## src/rtl/alu_iter_divider_pkg.sv

```systemverilog
// Shared opcodes, FSM state type and small arithmetic helpers for the
// iterative divide/remainder unit.
package alu_iter_divider_pkg;

    // Divide opcodes; chosen above the existing ALU codes so they never collide.
    localparam logic [3:0] OP_DIV  = 4'hA;
    localparam logic [3:0] OP_DIVU = 4'hB;
    localparam logic [3:0] OP_REM  = 4'hC;
    localparam logic [3:0] OP_REMU = 4'hD;

    typedef enum logic [1:0] {
        ST_IDLE = 2'd0,
        ST_CALC = 2'd1,
        ST_FIN  = 2'd2
    } div_state_e;

    // True for the four divide/remainder opcodes this block handles.
    function automatic logic op_is_valid(input logic [3:0] op);
        logic res;
        case (op)
            OP_DIV, OP_DIVU, OP_REM, OP_REMU: res = 1'b1;
            default:                          res = 1'b0;
        endcase
        return res;
    endfunction

    // True for the signed flavours (DIV, REM).
    function automatic logic op_is_signed(input logic [3:0] op);
        logic res;
        case (op)
            OP_DIV, OP_REM: res = 1'b1;
            default:        res = 1'b0;
        endcase
        return res;
    endfunction

    // True when the quotient is the requested result (DIV, DIVU).
    function automatic logic op_is_div(input logic [3:0] op);
        logic res;
        case (op)
            OP_DIV, OP_DIVU: res = 1'b1;
            default:         res = 1'b0;
        endcase
        return res;
    endfunction

    // Two's complement negation.
    function automatic logic [31:0] negate32(input logic [31:0] v);
        return ~v + 32'd1;
    endfunction

    // Magnitude of v when it is to be read as negative; 0x80000000 maps to itself.
    function automatic logic [31:0] magnitude32(input logic [31:0] v, input logic neg);
        logic [31:0] res;
        if (neg) begin
            res = negate32(v);
        end else begin
            res = v;
        end
        return res;
    endfunction

endpackage

```

## src/rtl/alu_div_step.sv

```systemverilog
// One combinational restoring shift-subtract step. Kept separate so an
// unrolled variant can chain several copies.
module alu_div_step
    import alu_iter_divider_pkg::*;
(
    input  logic [32:0] rem_in,
    input  logic        dividend_msb,
    input  logic [31:0] divisor,
    output logic [32:0] rem_out,
    output logic        q_bit
);

    logic [32:0] shifted_s;
    logic [32:0] divisor_ext_s;

    // Shift the next dividend bit in and subtract the divisor when it fits.
    always_comb begin
        shifted_s     = {rem_in[31:0], dividend_msb};
        divisor_ext_s = {1'b0, divisor};
        rem_out       = shifted_s;
        q_bit         = 1'b0;
        if (shifted_s >= divisor_ext_s) begin
            rem_out = shifted_s - divisor_ext_s;
            q_bit   = 1'b1;
        end else begin
            rem_out = shifted_s;
            q_bit   = 1'b0;
        end
    end

endmodule

```

## src/rtl/alu_iter_divider.sv

```systemverilog
// Multi-cycle signed/unsigned divide and remainder unit for the EX stage.
// 32 restoring iterations, sign fixup in FIN, RISC-V M corner-case results.
module alu_iter_divider
    import alu_iter_divider_pkg::*;
#(
    parameter int XLEN = 32,
    parameter int ITER = 32
) (
    input  logic            clk,
    input  logic            rst,
    input  logic            start,
    input  logic [3:0]      alu_op,
    input  logic [XLEN-1:0] A,
    input  logic [XLEN-1:0] B,
    input  logic            flush,
    output logic [XLEN-1:0] C,
    output logic            busy,
    output logic            done
);

    localparam logic [5:0] CNT_LAST = 6'(ITER - 1);

    div_state_e state_r;
    div_state_e state_nxt_s;

    logic [3:0]      op_r;
    logic            sa_r;
    logic            sb_r;
    logic            zero_r;
    logic            bad_r;
    logic [XLEN-1:0] dvd_r;    // dividend on entry, quotient after the last step
    logic [XLEN-1:0] dvs_r;
    logic [32:0]     rem_r;
    logic [5:0]      cnt_r;

    logic [XLEN-1:0] c_r;
    logic            busy_r;
    logic            done_r;

    logic            accept_s;
    logic            finish_s;
    logic            req_signed_s;
    logic [32:0]     step_rem_s;
    logic            step_q_s;
    logic [XLEN-1:0] quot_s;
    logic [XLEN-1:0] remd_s;
    logic [XLEN-1:0] result_s;

    assign req_signed_s = op_is_signed(alu_op);

    alu_div_step u_step (
        .rem_in       (rem_r),
        .dividend_msb (dvd_r[XLEN-1]),
        .divisor      (dvs_r),
        .rem_out      (step_rem_s),
        .q_bit        (step_q_s)
    );

    // FSM state register.
    always_ff @(posedge clk or posedge rst) begin
        if (rst) begin
            state_r <= ST_IDLE;
        end else begin
            state_r <= state_nxt_s;
        end
    end

    // Next-state logic; flush beats any pending start or completion.
    always_comb begin
        state_nxt_s = state_r;
        accept_s    = 1'b0;
        finish_s    = 1'b0;
        case (state_r)
            ST_IDLE: begin
                if (flush) begin
                    state_nxt_s = ST_IDLE;
                end else if (start) begin
                    accept_s = 1'b1;
                    if (op_is_valid(alu_op) && (B != 32'd0)) begin
                        state_nxt_s = ST_CALC;
                    end else begin
                        state_nxt_s = ST_FIN;
                    end
                end else begin
                    state_nxt_s = ST_IDLE;
                end
            end
            ST_CALC: begin
                if (flush) begin
                    state_nxt_s = ST_IDLE;
                end else if (cnt_r == CNT_LAST) begin
                    state_nxt_s = ST_FIN;
                end else begin
                    state_nxt_s = ST_CALC;
                end
            end
            ST_FIN: begin
                state_nxt_s = ST_IDLE;
                if (flush) begin
                    finish_s = 1'b0;
                end else begin
                    finish_s = 1'b1;
                end
            end
            default: begin
                state_nxt_s = ST_IDLE;
            end
        endcase
    end

    // Operand capture on accept, then one restoring step per CALC cycle.
    always_ff @(posedge clk or posedge rst) begin
        if (rst) begin
            op_r   <= 4'd0;
            sa_r   <= 1'b0;
            sb_r   <= 1'b0;
            zero_r <= 1'b0;
            bad_r  <= 1'b0;
            dvd_r  <= 32'd0;
            dvs_r  <= 32'd0;
            rem_r  <= 33'd0;
            cnt_r  <= 6'd0;
        end else if (accept_s) begin
            op_r   <= alu_op;
            sa_r   <= A[XLEN-1] & req_signed_s;
            sb_r   <= B[XLEN-1] & req_signed_s;
            zero_r <= (B == 32'd0);
            bad_r  <= ~op_is_valid(alu_op);
            dvd_r  <= magnitude32(A, A[XLEN-1] & req_signed_s);
            dvs_r  <= magnitude32(B, B[XLEN-1] & req_signed_s);
            rem_r  <= 33'd0;
            cnt_r  <= 6'd0;
        end else if (state_r == ST_CALC) begin
            rem_r  <= step_rem_s;
            dvd_r  <= {dvd_r[XLEN-2:0], step_q_s};
            cnt_r  <= cnt_r + 6'd1;
        end
    end

    // Sign fixup and result select, including divide-by-zero and bad-op results.
    always_comb begin
        quot_s   = dvd_r;
        remd_s   = rem_r[31:0];
        result_s = 32'd0;
        if (sa_r ^ sb_r) begin
            quot_s = negate32(dvd_r);
        end else begin
            quot_s = dvd_r;
        end
        if (sa_r) begin
            remd_s = negate32(rem_r[31:0]);
        end else begin
            remd_s = rem_r[31:0];
        end
        if (bad_r) begin
            result_s = 32'd0;
        end else if (zero_r) begin
            // dvd_r still holds |A|; restoring its sign gives back A.
            if (op_is_div(op_r)) begin
                result_s = 32'hFFFF_FFFF;
            end else begin
                result_s = magnitude32(dvd_r, sa_r);
            end
        end else if (op_is_div(op_r)) begin
            result_s = quot_s;
        end else begin
            result_s = remd_s;
        end
    end

    // Registered outputs: result and done pulse on completion, busy follows next state.
    always_ff @(posedge clk or posedge rst) begin
        if (rst) begin
            c_r    <= 32'd0;
            busy_r <= 1'b0;
            done_r <= 1'b0;
        end else begin
            if (finish_s) begin
                c_r <= result_s;
            end
            done_r <= finish_s;
            busy_r <= (state_nxt_s != ST_IDLE);
        end
    end

    assign C    = c_r;
    assign busy = busy_r;
    assign done = done_r;

endmodule

```

## config.mk

```make
export PLATFORM = ihp-sg13g2
export DESIGN_NAME = alu_iter_divider
export DESIGN_NICKNAME = d
export VERILOG_FILES = /design/src/rtl/alu_iter_divider_pkg.sv /design/src/rtl/alu_div_step.sv /design/src/rtl/alu_iter_divider.sv
export SDC_FILE = /design/constraint.sdc
export NUM_CORES = 1
export LEC_CHECK = 0
export BUFFER_PORTS_ARGS = -buffer_cell sg13g2_buf_2
export CAP_MARGIN = 0
export CORE_AREA = 20 20 215 218
export DETAILED_ROUTE_END_ITERATION = 7
export DIE_AREA = 0 0 235 238
export GPL_TIMING_DRIVEN = 0
export PLACE_DENSITY = 0.77
export SLEW_MARGIN = 20
export SYNTH_ARGS = -nofsm -noshare
export SYNTH_HDL_FRONTEND = slang
export SYNTH_SLANG_ARGS = --single-unit
```

## constraint.sdc

```tcl
create_clock -name clk -period 3.2 [get_ports clk]
set_input_delay 0.64 -clock clk [delete_from_list [all_inputs] [get_ports clk]]
set_output_delay 0.64 -clock clk [all_outputs]
set_load 0.01 [all_outputs]
```

After elaboration in Yosys (flattened, before gate mapping)
Cells that the tools add are included.
Storage, ports and cells
  register bits after elaboration: 146
  bits of input ports: 72
  word-level logic and storage cells: 85
Operators by class
  add/sub/neg operators: 6
  order comparisons: 1
  equality and inequality tests: 9
  muxes and demuxes: 39
  bitwise gates (word level): 8
  reduce and logical (&&, ||, !) cells: 9
Operators by type and width (number)
  32-bit 2-to-1 mux: 14
  32-bit by 1-bit adder with 32-bit output, second input constant: 4
  32-bit inverter: 4
  33-bit by 32-bit greater-or-equal comparator with 1-bit output: 1
  32-bit zero test: 1
  32-bit nonzero test: 1
  32-bit subtractor: 1
  4-bit == test, second input constant: 6
  1-bit 2-to-1 mux: 17
  6-bit 2-to-1 mux: 2
  2-bit 2-to-1 mux: 5
  6-bit by 1-bit adder with 6-bit output, second input constant: 1
  6-bit by 5-bit == test with 1-bit output, second input constant: 1
  2-bit one-hot mux with 2 select lines: 1
  2-bit nonzero test: 2
  2-bit OR reduction: 2
  4-bit OR reduction: 1
  1-bit AND: 2
  2-bit by 1-bit == test with 1-bit output, second input constant: 1
  2-bit == test, second input constant: 1
  2-bit zero test: 1
  1-bit logical AND: 1
  1-bit inverter: 1
  1-bit XOR: 1

Depth between registers and ports, before layout
Gate-level depths: netlist (run 1).
  depth after elaboration: 12
  mapped depth: 15

Hierarchy
A second synthesis (run 1) with hierarchy kept.
Unflattened totals
  cell total of the unflattened synthesis: 1622
  area, all modules: 21623.4 um^2
By module, submodules not included
  alu_iter_divider: instances 1, cells each 1232, area an instance 17733.5 um^2, seq. area each 7152.4 um^2
  alu_div_step: instances 1, cells each 390, area an instance 3890.0 um^2, seq. area each 0.0 um^2

Worst setup path after synthesis (run 1)
No wires, ideal clock.
  path kind: input-to-reg
  start point: in A[1]
  end point: reg dvd_r[30]
  setup time: 0.138 ns
  arrival time: 2.339 ns
  data required time: 3.062 ns
  setup slack: 0.723 ns
  cell stages on the path: 13
  cell sequence: nor4_2 and4_1 nand4_1 or3_1 buf_1 or3_1 nor2_1 nand3b_1 or2_1 nor3_1 a21oi_1 xnor2_1 a221oi_1
Between the ends
  cells in the longest elaborated chain, start to end: 4
RTL lines
  start: declaration: RTL line alu_iter_divider.sv:13  | input logic [XLEN-1:0] A,
  32-bit inverter: RTL line alu_iter_divider_pkg.sv:49  | return ~v + 32'd1;
  32-bit by 1-bit adder with 32-bit output: RTL line alu_iter_divider_pkg.sv:49
  32-bit 2-to-1 mux: RTL line alu_iter_divider_pkg.sv:55  | if (neg) begin
  32-bit 2-to-1 mux: RTL line alu_iter_divider.sv:123  | end else if (accept_s) begin
  end signal: assignment: RTL line alu_iter_divider.sv:129  | dvd_r <= magnitude32(A, A[XLEN-1] & req_signed_s);
  end signal: assignment: RTL line alu_iter_divider.sv:135  | dvd_r <= {dvd_r[XLEN-2:0], step_q_s};
  end: declaration: RTL line alu_iter_divider.sv:31  | logic [XLEN-1:0] dvd_r;
No other way between the ends.
A chain may end at the register's enable or synchronous reset.

Worst setup path in the final report (run 1)
  start point: reg rem_r[0]
  end point: reg rem_r[12]
Between the ends
  cells in the longest elaborated chain, start to end: 4
  elaborated cells on any way between the ends: 5
  those cells by class: 1 x add/sub; 1 x order compare; 3 x mux
RTL lines
  start: declaration: RTL line alu_iter_divider.sv:33  | logic [32:0] rem_r;
  start signal: assignment: RTL line alu_iter_divider.sv:134  | rem_r <= step_rem_s;
  32-bit subtractor or 33-bit by 32-bit greater-or-equal comparator with 1-bit output (tied branches): RTL line alu_div_step.sv:23, alu_div_step.sv:22
  32-bit 2-to-1 mux (*): RTL line alu_div_step.sv:22  | if (shifted_s >= divisor_ext_s) begin
  32-bit 2-to-1 mux (*): RTL line alu_iter_divider.sv:133  | end else if (state_r == ST_CALC) begin
  32-bit 2-to-1 mux (*): RTL line alu_iter_divider.sv:123
Every way passes the cells marked *; elsewhere a longest branch is shown, timed or not. The select of a mux whose other input is x is not followed.

==> results of run 1 <==
-- metal layers --
layer / vias up / GRT usage / wire length [um]
Metal5: - / 0.00292 / 431
Metal4: 37 / 0.00569 / 3550
Metal3: 551 / 0.200 / 23600
Metal2: 5411 / 0.292 / 25000
Metal1: 5786 / - / -
-- path summary, 6_finish.rpt --
path,from,to,slack [ps]
max,rem_r[0],rem_r[12],170
min,C[1],C[1],280
max reg2reg,rem_r[0],rem_r[12],170
min reg2reg,C[1],C[1],280
max in group asynchronous,rst,dvs_r[17],1740
min in group asynchronous,rst,dvd_r[9],710
-- cell families after synthesis --
| group | Yosys count | share of synthesized area |
|---|---|---|
| simple gates | 559 | 0.235 |
| compound gates | 382 | 0.186 |
| flops | 145 | 0.346 |
| buf+inv | 231 | 0.0854 |
| mux | 13 | 0.0115 |
| xor+xnor | 193 | 0.136 |
-- synthesized netlist by cell type (all sizes together) --
master,n,area [um^2]
nor3,56,523
xnor2,148,2150
o21ai,206,1870
or2,25,229
a21oi,80,742
or4,10,145
buf,146,1290
or3,15,191
a221oi,40,581
xor2,45,653
and3,2,25.4
nand2b,35,318
a22oi,38,412
nor4,22,316
nand3b,5,63.5
nor2b,24,229
dfrbpq,145,7100
mux2,13,236
nand4,9,98.0
and2,15,136
nor2,113,820
inv,85,464
nand2,201,1460
and4,5,72.6
a21o,18,229
nand3,22,200
-- flip-flops by register name (all words and copies together), names as in the netlist --
| name | count |
|---|---|
| C | 32 |
| dvd_r | 32 |
| dvs_r | 32 |
| rem_r | 32 |
| cnt_r | 6 |
| op_r | 3 |
| state_r | 2 |
| bad_r | 1 |
| busy | 1 |
| done | 1 |
| sa_r | 1 |
| sb_r | 1 |
| zero_r | 1 |
-- power by group through the flow --
| stage | clock network [mW] | logic, mW | registers [mW] |
|---|---|---|---|
| 3_5_place_dp | 0 | 1.25 | 2.97 |
| 6_report | 2.19 | 1.29 | 2.95 |
| 4_1_cts | 2.18 | 1.27 | 2.95 |
| 3_3_place_gp | 0 | 1.16 | 2.97 |
| 2_1_floorplan | 0 | 0.847 | 2.94 |
| 5_1_grt | 2.28 | 1.41 | 2.97 |
-- cells in the final DEF (no fill, tap or decap), types with 22 or more instances in the layout --
| master | n |
|---|---|
| dfrbpq_1 | 145 |
| nand2_1 | 201 |
| buf_1 | 229 |
| buf_2 | 111 |
| inv_1 | 98 |
| nand3_1 | 22 |
| a22oi_1 | 38 |
| buf_8 | 43 |
| nor2_1 | 113 |
| xnor2_1 | 148 |
| o21ai_1 | 206 |
| nand2b_1 | 35 |
| xor2_1 | 45 |
| a21oi_1 | 77 |
| or2_1 | 24 |
| nor3_1 | 54 |
| a221oi_1 | 40 |
-- timing repair --
| action | in CTS | in global routing |
|---|---|---|
| setup buffers | 2 | 3 |
| hold endpoints to repair | 0 | 0 |
| pin swaps | 1 | 1 |
| setup endpoints to repair | 4 | 13 |
-- final cells by class --
cell class,instances,area (um^2)
Multi-Input combinational cell,1147,11700
Buffer,146,1290
Clock buffer,49,1500
Fill cell,1975,13600
Timing Repair Buffer,208,1700
Inverter,85,466
Sequential cell,145,7100
Clock inverter,15,81.6
-- worst min-delay path: cells and delay by family (launching register included) --
kind             cells  cell delay [ps]
flip-flops           1              170
AO/OA/AOI/OAI        1               40
AND/OR/NAND/NOR      1               30
==> reports/qor.txt, run 1 <==
================================================================================
Kind of start point of the critical path                                register
Clock transition at path regs                                              30 ps
Data required, critical path                                             3450 ps
Pre-CTS worst setup slack                                                11.8 ps
Final setup viols                                                              0
Maximum VDD drop                                                       0.00642 V
Vias per inst                                                               6.57
Crit end category                                                       register
Hold slack                                                                280 ps
Synthesized area divided by synthesized cell count                     13.5 um^2
Cell-by-cell listing of the critical path                           buf_8 > buf_1 > nand2b_1 > a21oi_2 > a221oi_1 > buf_2 > nor4_2 > o21ai_1 > a21oi_1 > nor4_2 > buf_2 > a21oi_2 > a21oi_2 > buf_8 > buf_1 > or2_2 > buf_8 > buf_1 > or4_1 > nand4_1
Run status                                                          finished, violations left
Overall routing resource usage                                             0.123
Sinks on the clock net                                                       145
Fraction of final layout cells sized beyond drive strength 1               0.107
Remaining antenna violation count                                              0
Cts-stage hold buffer count                                                    0
P per Cell Area                                                      270 nW/um^2
Vias in the first global route                                             11.5k
Power share of the combinational group                                     0.201
Core area                                                             37500 um^2
Max cap viols                                                                  0
First-pass iteration count of the detailed router                              5
CTS tree                                                                   built
Initial Utilization                                                        0.548
Total gr overflow                                                              0
CTS H-tree depth                                                               5
Warning count from the yosys run                                               1
Slowest CP cell                                                           nor4_2
Finished Core Util                                                         0.636
Highest achievable clock rate                                            330 MHz
Cell chosen for the clock root                                             buf_8
Number of placed I/O pins                                                    106
Synthesis-stage register bit count                                           145
Initial detailed-routing violation count                                     905
Max-fanout violation count                                                     1
Area growth from synthesis to layout                                       16.0%
Cell area after synthesis                                             20600 um^2
Cell count after placement                                                  1726
Data arrival, critical path                                              3280 ps
Bufs and invs on worst path                                                    8
Cell count along the critical path                                            20
Global-route wire length before repair                                   79.9 mm
Number of buffers created by CTS                                              49
Instance area after placement                                         22200 um^2
Maximum count of clock buffers along a single path                             3
Horizontal die dimension                                                  235 um
Shortest clock period the worst path allows after layout                 3030 ps
Setup_tns                                                                   0 ps
Longest individual stage delay on the worst path                          230 ps
Total Die Area                                                        55900 um^2
Gp weighted congestion                                                     0.512
Reported net switching power                                             1.61 mW
Aggregate routed wire length                                             52.5 mm
N_diodes                                                                       0
Detailed placement HPWL                                                  42.2 mm
Switching fraction of total power                                          0.250
Number of nets in the finished design                                       1854
Synthesized netlist cell count                                              1523
Share of synthesized area occupied by flip-flops and latches               0.346
Standard-cell rows                                                            51
Y dimension of the die                                                    238 um
Post-route setup slack                                                    172 ps
Number of max-slew violations in the final report                              0
Hold violation total from the final report                                     0
Cell Count, Final, Fillers Out                                              1795
Final design area excluding fillers                                   23800 um^2
Number of cell instances on the worst register-to-register path               20
Cell-internal power                                                      4.82 mW
Tap cell count                                                                 0
Maximum number of pins on one net before global-route repair                  17
WL per Instance                                                          29.3 um
Number of antenna violations at the first check in global routing              0
Clk_skew                                                                 6.40 ps
Number of distinct library cells after synthesis                              36
Transition time of the tightest slew-check pin                            339 ps
Residual DRC count                                                             0
Number of buffer cells added on primary ports                                105
Critical path fanouts, max                                                     8
Share of the cycle needed by the critical path after routing               0.946
Leakage power                                                             990 nW
Failing checks                                                      max-fanout violations
Clock group share of total power                                           0.341
Number of cells traversed by the worst hold path                               2
Count of vias placed by the detailed router                                11.8k
RSZ-0062 raised after global routing                                       false
Synth Net Count                                                             1595
Total Power Consumption                                                  6.43 mW
Cell family with most CP delay                                      buffers and inverters
Relative slew slack                                                        0.865
Part of the total power dissipated in sequential elements                  0.458
Hold Crit Class                                                       reg -> reg
Worst skew pair latency                                                   370 ps
Post-CTS Resized                                                               0
Worst setup path class                                                reg -> reg
================================================================================
Note: power is estimated with default switching activity, not from simulation.
==> inputs of run 2 (changes only) <==
CELL_PAD_IN_SITES_DETAIL_PLACEMENT = 1   (was unset)
CELL_PAD_IN_SITES_GLOBAL_PLACEMENT = 1   (was unset)
CORE_AREA = 20 20 228 231   (was 20 20 215 218)
DIE_AREA = 0 0 248 251   (was 0 0 235 238)
PLACE_DENSITY = 0.84   (was 0.77)
clock period = 3.1 ns   (was 3.2 ns; I/O delays follow)
==> reports/qor.txt, run 2 (synthesis gave the netlist of run 1 again) <==
================================================================================
Run status                                                          finished, violations left   unchanged
Failing checks                                                      max-fanout violations   unchanged
Maximum VDD drop                                                       0.00663 V   was 0.00642 V
Worst-case register-to-register setup slack                               270 ps   was 170 ps
Worst Hold Launch                                                      dvs_r[12]   was C[1]
Horizontal die dimension                                                  248 um   was 235 um
Max-fanout violation count                                                     1   unchanged
Vias per inst                                                               6.55   was 6.57
Initial Utilization                                                        0.476   was 0.548
Capture instance of the worst register-to-register path                 dvd_r[0]   was rem_r[12]
Fraction of final layout cells sized beyond drive strength 1               0.108   was 0.107
Detailed placement HPWL                                                  46.8 mm   was 42.2 mm
Hold violation total from the final report                                     0   unchanged
P per Cell Area                                                      281 nW/um^2   was 270 nW/um^2
CTS H-tree depth                                                               5   unchanged
Instance area after placement                                         22200 um^2   unchanged
First-pass iteration count of the detailed router                              5   unchanged
Total gr overflow                                                              0   unchanged
Worst skew pair latency                                                   370 ps   about the same
Number of max-slew violations in the final report                              0   unchanged
Most common cell after layout, fill and taps aside                         buf_1   unchanged
Crit Reg-Reg Startpoint                                                 rem_r[0]   unchanged
Final design area excluding fillers                                   23900 um^2   was 23800 um^2
Maximum count of clock buffers along a single path                             3   unchanged
Vias in the first global route                                             12.2k   was 11.5k
Crit end category                                                       register   unchanged
Cts-stage hold buffer count                                                    0   unchanged
N_diodes                                                                       0   unchanged
Count of vias placed by the detailed router                                11.8k   about the same
Total Die Area                                                        62200 um^2   was 55900 um^2
Data required, critical path                                             3350 ps   was 3450 ps
Number of nets in the finished design                                       1856   was 1854
Clk_skew                                                                 8.75 ps   was 6.40 ps
Aggregate routed wire length                                             58.9 mm   was 52.5 mm
Area growth from synthesis to layout                                       16.1%   was 16.0%
Share of the cycle needed by the critical path after routing               0.913   was 0.946
Hold Crit Class                                                       reg -> reg   unchanged
Y dimension of the die                                                    251 um   was 238 um
RSZ-0062 raised after global routing                                       false   unchanged
Standard-cell rows                                                            55   was 51
Remaining antenna violation count                                              0   unchanged
Relative slew slack                                                        0.870   was 0.865
Global-route wire length before repair                                   89.2 mm   was 79.9 mm
Maximum number of pins on one net before global-route repair                  17   unchanged
Cell chosen for the clock root                                             buf_8   unchanged
CTS tree                                                                   built   unchanged
Transition time of the tightest slew-check pin                            326 ps   was 339 ps
Initial detailed-routing violation count                                     805   was 905
Overall routing resource usage                                             0.125   was 0.123
Filler instances                                                            3144   was 1975
Setup_tns                                                                   0 ps   unchanged
Worst setup path class                                                reg -> reg   unchanged
Worst hold path endpoint                                               dvs_r[12]   was C[1]
Core area                                                             43200 um^2   was 37500 um^2
WL per Instance                                                          32.8 um   was 29.3 um
Shortest clock period the worst path allows after layout                 2830 ps   was 3030 ps
Number of antenna violations at the first check in global routing              0   unchanged
Clock transition at path regs                                              30 ps   about the same
Critical path fanouts, max                                                     8   unchanged
Number of placed I/O pins                                                    106   unchanged
Kind of start point of the critical path                                register   unchanged
Data arrival, critical path                                              3080 ps   was 3280 ps
Number of cells traversed by the worst hold path                               2   unchanged
Sinks on the clock net                                                       145   unchanged
Tap cell count                                                                 0   unchanged
Final setup viols                                                              0   unchanged
Leakage power                                                            1150 nW   was 990 nW
Highest achievable clock rate                                            353 MHz   was 330 MHz
Number of buffers created by CTS                                              49   unchanged
Gp weighted congestion                                                     0.509   was 0.512
Number of buffer cells added on primary ports                                105   unchanged
Max cap viols                                                                  0   unchanged
Residual DRC count                                                             0   unchanged
Most frequent cells in the layout                                   buf_1 (229), o21ai_1 (206), nand2_1 (201)   unchanged
Number of cell instances on the worst register-to-register path               20   unchanged
================================================================================
==> run 2: power by group <==
part	internal, mW	switching [mW]	total, mW
Sequential	2.91	0.144	3.05
Clock	1.54	0.730	2.28
Combinational	0.524	0.844	1.37
Total	4.98	1.72	6.69
==> run 2: worst max-delay path by stage <==
| stage | start | end | slack (ps) | cells after the start |
|---|---|---|---|---|
| floorplan | A[1] | dvd_r[30] | 640 | 13 |
| global placement | B[0] | zero_r | 20 | 15 |
| detailed placement | rem_r[0] | rem_r[28] | -280 | 18 |
| CTS | rem_r[0] | rem_r[28] | 70 | 20 |
| global route | rem_r[8] | rem_r[14] | 30 | 18 |
| finish | rem_r[0] | dvd_r[0] | 270 | 20 |
==> run 2: stage by stage <==
step / cells / hold WS (ps) / util / power (mW) / setup WS (ps)
2_1_floorplan: 1523 / 263 / - / 3.91 / 643
5_1_grt: 1797 / 305 / 0.552 / 6.94 / 27.7
6_report: 1797 / 283 / 0.552 / 6.69 / 270
4_1_cts: 1794 / 287 / 0.552 / 6.67 / 73.1
3_3_place_gp: 1628 / 276 / 0.498 / 4.30 / 24.3
3_5_place_dp: 1726 / 280 / 0.514 / 4.39 / -280
==> run 2: critical path, stage by stage, from the launching register on <==
cell,delay [ps]
dfrbpq_1,190
buf_8,70
buf_1,170
nand2b_1,110
a21oi_2,100
a221oi_1,90
buf_2,120
nor4_2,230
o21ai_1,90
buf_2,110
a21oi_1,130
nor4_2,90
a21oi_2,150
a21oi_2,110
buf_8,90
buf_1,170
or2_2,190
buf_8,80
buf_2,130
a221oi_1,160
a21o_1,100
==> run 2: layer usage <==
metal / part of all wire / wire length (um) / up-vias / track usage
Metal2: 0.51 / 30000 / 5578 / 0.311
Metal5: 0.0021 / 124 / - / 0
Metal3: 0.44 / 25800 / 388 / 0.196
Metal1: - / - / 5789 / -
Metal4: 0.050 / 2960 / 12 / 0.00640
==> run 2: area by class of cell <==
type	count	area [um^2]	share of cell area
multi-input combinational	1147	11700	0.490
sequential	145	7100	0.298
timing repair buffer	210	1720	0.0722
clock buffer	49	1500	0.0630
buffer	146	1290	0.0541
inverter	85	466	0.0195
clock inverter	15	81.6	0.00342
==> run 2: timing repair <==
action	CTS	global route
resized for setup	0	2
pin swaps	2	1
endpoints found under the setup margin	23	20
setup buffers	4	3
==> inputs of run 3 (changes only) <==
RECOVER_POWER = 25   (was unset)
==> reports/qor.txt, run 3 (synthesis gave the netlist of run 1 again) <==
================================================================================
Clock transition at path regs                                              30 ps   about the same
Finished Core Util                                                         0.552   about the same
Filler instances                                                            3143   was 3144
Data arrival, critical path                                              3080 ps   about the same
Most common cell after layout, fill and taps aside                         buf_1   unchanged
Number of buffer cells added on primary ports                                105   unchanged
Aggregate routed wire length                                             58.9 mm   unchanged
Horizontal die dimension                                                  248 um   unchanged
Cell count after placement                                                  1726   unchanged
Number of cells traversed by the worst hold path                               2   unchanged
RSZ-0062 raised after global routing                                       false   unchanged
N_diodes                                                                       0   unchanged
Number of buffers created by CTS                                              49   unchanged
Crit Reg-Reg Startpoint                                                 rem_r[0]   unchanged
Data required, critical path                                             3350 ps   about the same
Most frequent cells in the layout                                   buf_1 (229), o21ai_1 (206), nand2_1 (201)   unchanged
Hold violation total from the final report                                     0   unchanged
Longest individual stage delay on the worst path                          230 ps   about the same
Hold Crit Class                                                       reg -> reg   unchanged
Relative slew slack                                                        0.870   unchanged
Worst hold path endpoint                                               dvs_r[12]   unchanged
Remaining antenna violation count                                              0   unchanged
Shortest clock period the worst path allows after layout                 2830 ps   unchanged
Cell chosen for the clock root                                             buf_8   unchanged
Kind of start point of the critical path                                register   unchanged
Highest achievable clock rate                                            353 MHz   unchanged
Worst-case register-to-register setup slack                               270 ps   about the same
Cell Count, Final, Fillers Out                                              1797   unchanged
Cts-stage hold buffer count                                                    0   unchanged
P per Cell Area                                                      281 nW/um^2   about the same
Number of cell instances on the worst register-to-register path               20   unchanged
Global-route wire length before repair                                   89.2 mm   unchanged
Clk_skew                                                                 8.75 ps   unchanged
Core area                                                             43200 um^2   unchanged
Gp weighted congestion                                                     0.509   unchanged
Share of the cycle needed by the critical path after routing               0.913   unchanged
Number of placed I/O pins                                                    106   unchanged
Worst setup path class                                                reg -> reg   unchanged
Initial detailed-routing violation count                                     805   unchanged
Maximum number of pins on one net before global-route repair                  17   unchanged
Total gr overflow                                                              0   unchanged
CTS H-tree depth                                                               5   unchanged
Max-fanout violation count                                                     1   unchanged
First-pass iteration count of the detailed router                              5   unchanged
Fraction of final layout cells sized beyond drive strength 1               0.107   was 0.108
Slowest CP cell                                                           nor4_2   unchanged
CTS tree                                                                   built   unchanged
Vias in the first global route                                             12.2k   unchanged
Number of antenna violations at the first check in global routing              0   unchanged
Final setup viols                                                              0   unchanged
Maximum count of clock buffers along a single path                             3   unchanged
Hold slack                                                                283 ps   unchanged
Initial Utilization                                                        0.476   unchanged
Area growth from synthesis to layout                                       16.1%   about the same
Max cap viols                                                                  0   unchanged
Y dimension of the die                                                    251 um   unchanged
Count of vias placed by the detailed router                                11.8k   unchanged
Tap cell count                                                                 0   unchanged
Number of max-slew violations in the final report                              0   unchanged
Worst Hold Launch                                                      dvs_r[12]   unchanged
Crit path launch                                                        rem_r[0]   unchanged
Capture instance of the worst register-to-register path                 dvd_r[0]   unchanged
Cell-by-cell listing of the critical path                           buf_8 > buf_1 > nand2b_1 > a21oi_2 > a221oi_1 > buf_2 > nor4_2 > o21ai_1 > buf_2 > a21oi_1 > nor4_2 > a21oi_2 > a21oi_2 > buf_8 > buf_1 > or2_2 > buf_8 > buf_2 > a221oi_1 > a21o_1   unchanged
Crit end category                                                       register   unchanged
Total Die Area                                                        62200 um^2   unchanged
Leakage power                                                            1150 nW   about the same
Transition time of the tightest slew-check pin                            326 ps   unchanged
Failing checks                                                      max-fanout violations   unchanged
Overall routing resource usage                                             0.125   unchanged
WL per Instance                                                          32.8 um   unchanged
Vias per inst                                                               6.55   unchanged
Sinks on the clock net                                                       145   unchanged
Residual DRC count                                                             0   unchanged
Number of nets in the finished design                                       1856   unchanged
Setup_tns                                                                   0 ps   unchanged
Critical path fanouts, max                                                     8   unchanged
Maximum VDD drop                                                       0.00663 V   unchanged
Standard-cell rows                                                            55   unchanged
Detailed placement HPWL                                                  46.8 mm   unchanged
Worst skew pair latency                                                   370 ps   about the same
Run status                                                          finished, violations left   unchanged
================================================================================
[run 3: changes by cell type in the layout (fill, tap and decap cells not counted)]
cell | previous run | this run
inv_1 | 98 | 99
inv_2 | 2 | 1
[run 3: per-layer routing]
layer | share of wire | wire length (um) | GRT usage
Metal2 | 0.51 | 30000 | 0.311
Metal3 | 0.44 | 25800 | 0.196
Metal5 | 0.0021 | 124 | 0
Metal4 | 0.050 | 2960 | 0.00640
[run 3: cell type report]
class | count | area (um^2) | area share
repair buffers | 210 | 1720 | 0.0722
clock buffers | 49 | 1500 | 0.0630
clock inverters | 15 | 81.6 | 0.00342
flip-flops and latches | 145 | 7100 | 0.298
inverters | 85 | 464 | 0.0195
multi-input cells | 1147 | 11700 | 0.490
plain buffers | 146 | 1290 | 0.0541
[run 3: timing repair]
action / CTS / global route
setup buffers: 4 / 3
gates resized for setup: 0 / 2
pin swaps: 2 / 1
setup endpoints to repair: 23 / 20
[run 3: through the flow]
stage / total power [mW] / instance area, um^2 / worst slack (ps)
final: 6.69 / 23900 / 270
after global routing: 6.94 / 23900 / 27.7
after CTS: 6.67 / 23800 / 73.1
after detailed placement: 4.39 / 22200 / -280
after global placement: 4.30 / 21500 / 24.3
after floorplan: 3.91 / 20600 / 643
[run 3: worst max-delay path by stage]
stage	end
after floorplan	dvd_r[30]
after global placement	zero_r
after detailed placement	rem_r[28]
after CTS	rem_r[28]
after global routing	rem_r[14]
final	dvd_r[0]
[run 3: power by group]
group | total [mW] | switching, mW | internal, mW
Sequential | 3.05 | 0.144 | 2.91
Clock | 2.28 | 0.730 | 1.54
Combinational | 1.37 | 0.844 | 0.524
[run 3: critical path: cells and delay by family (launching register included)]
family,cells,cell delay [ps]
buf+inv,8,940
simple gates,4,620
compound gates,8,930
flops,1,190
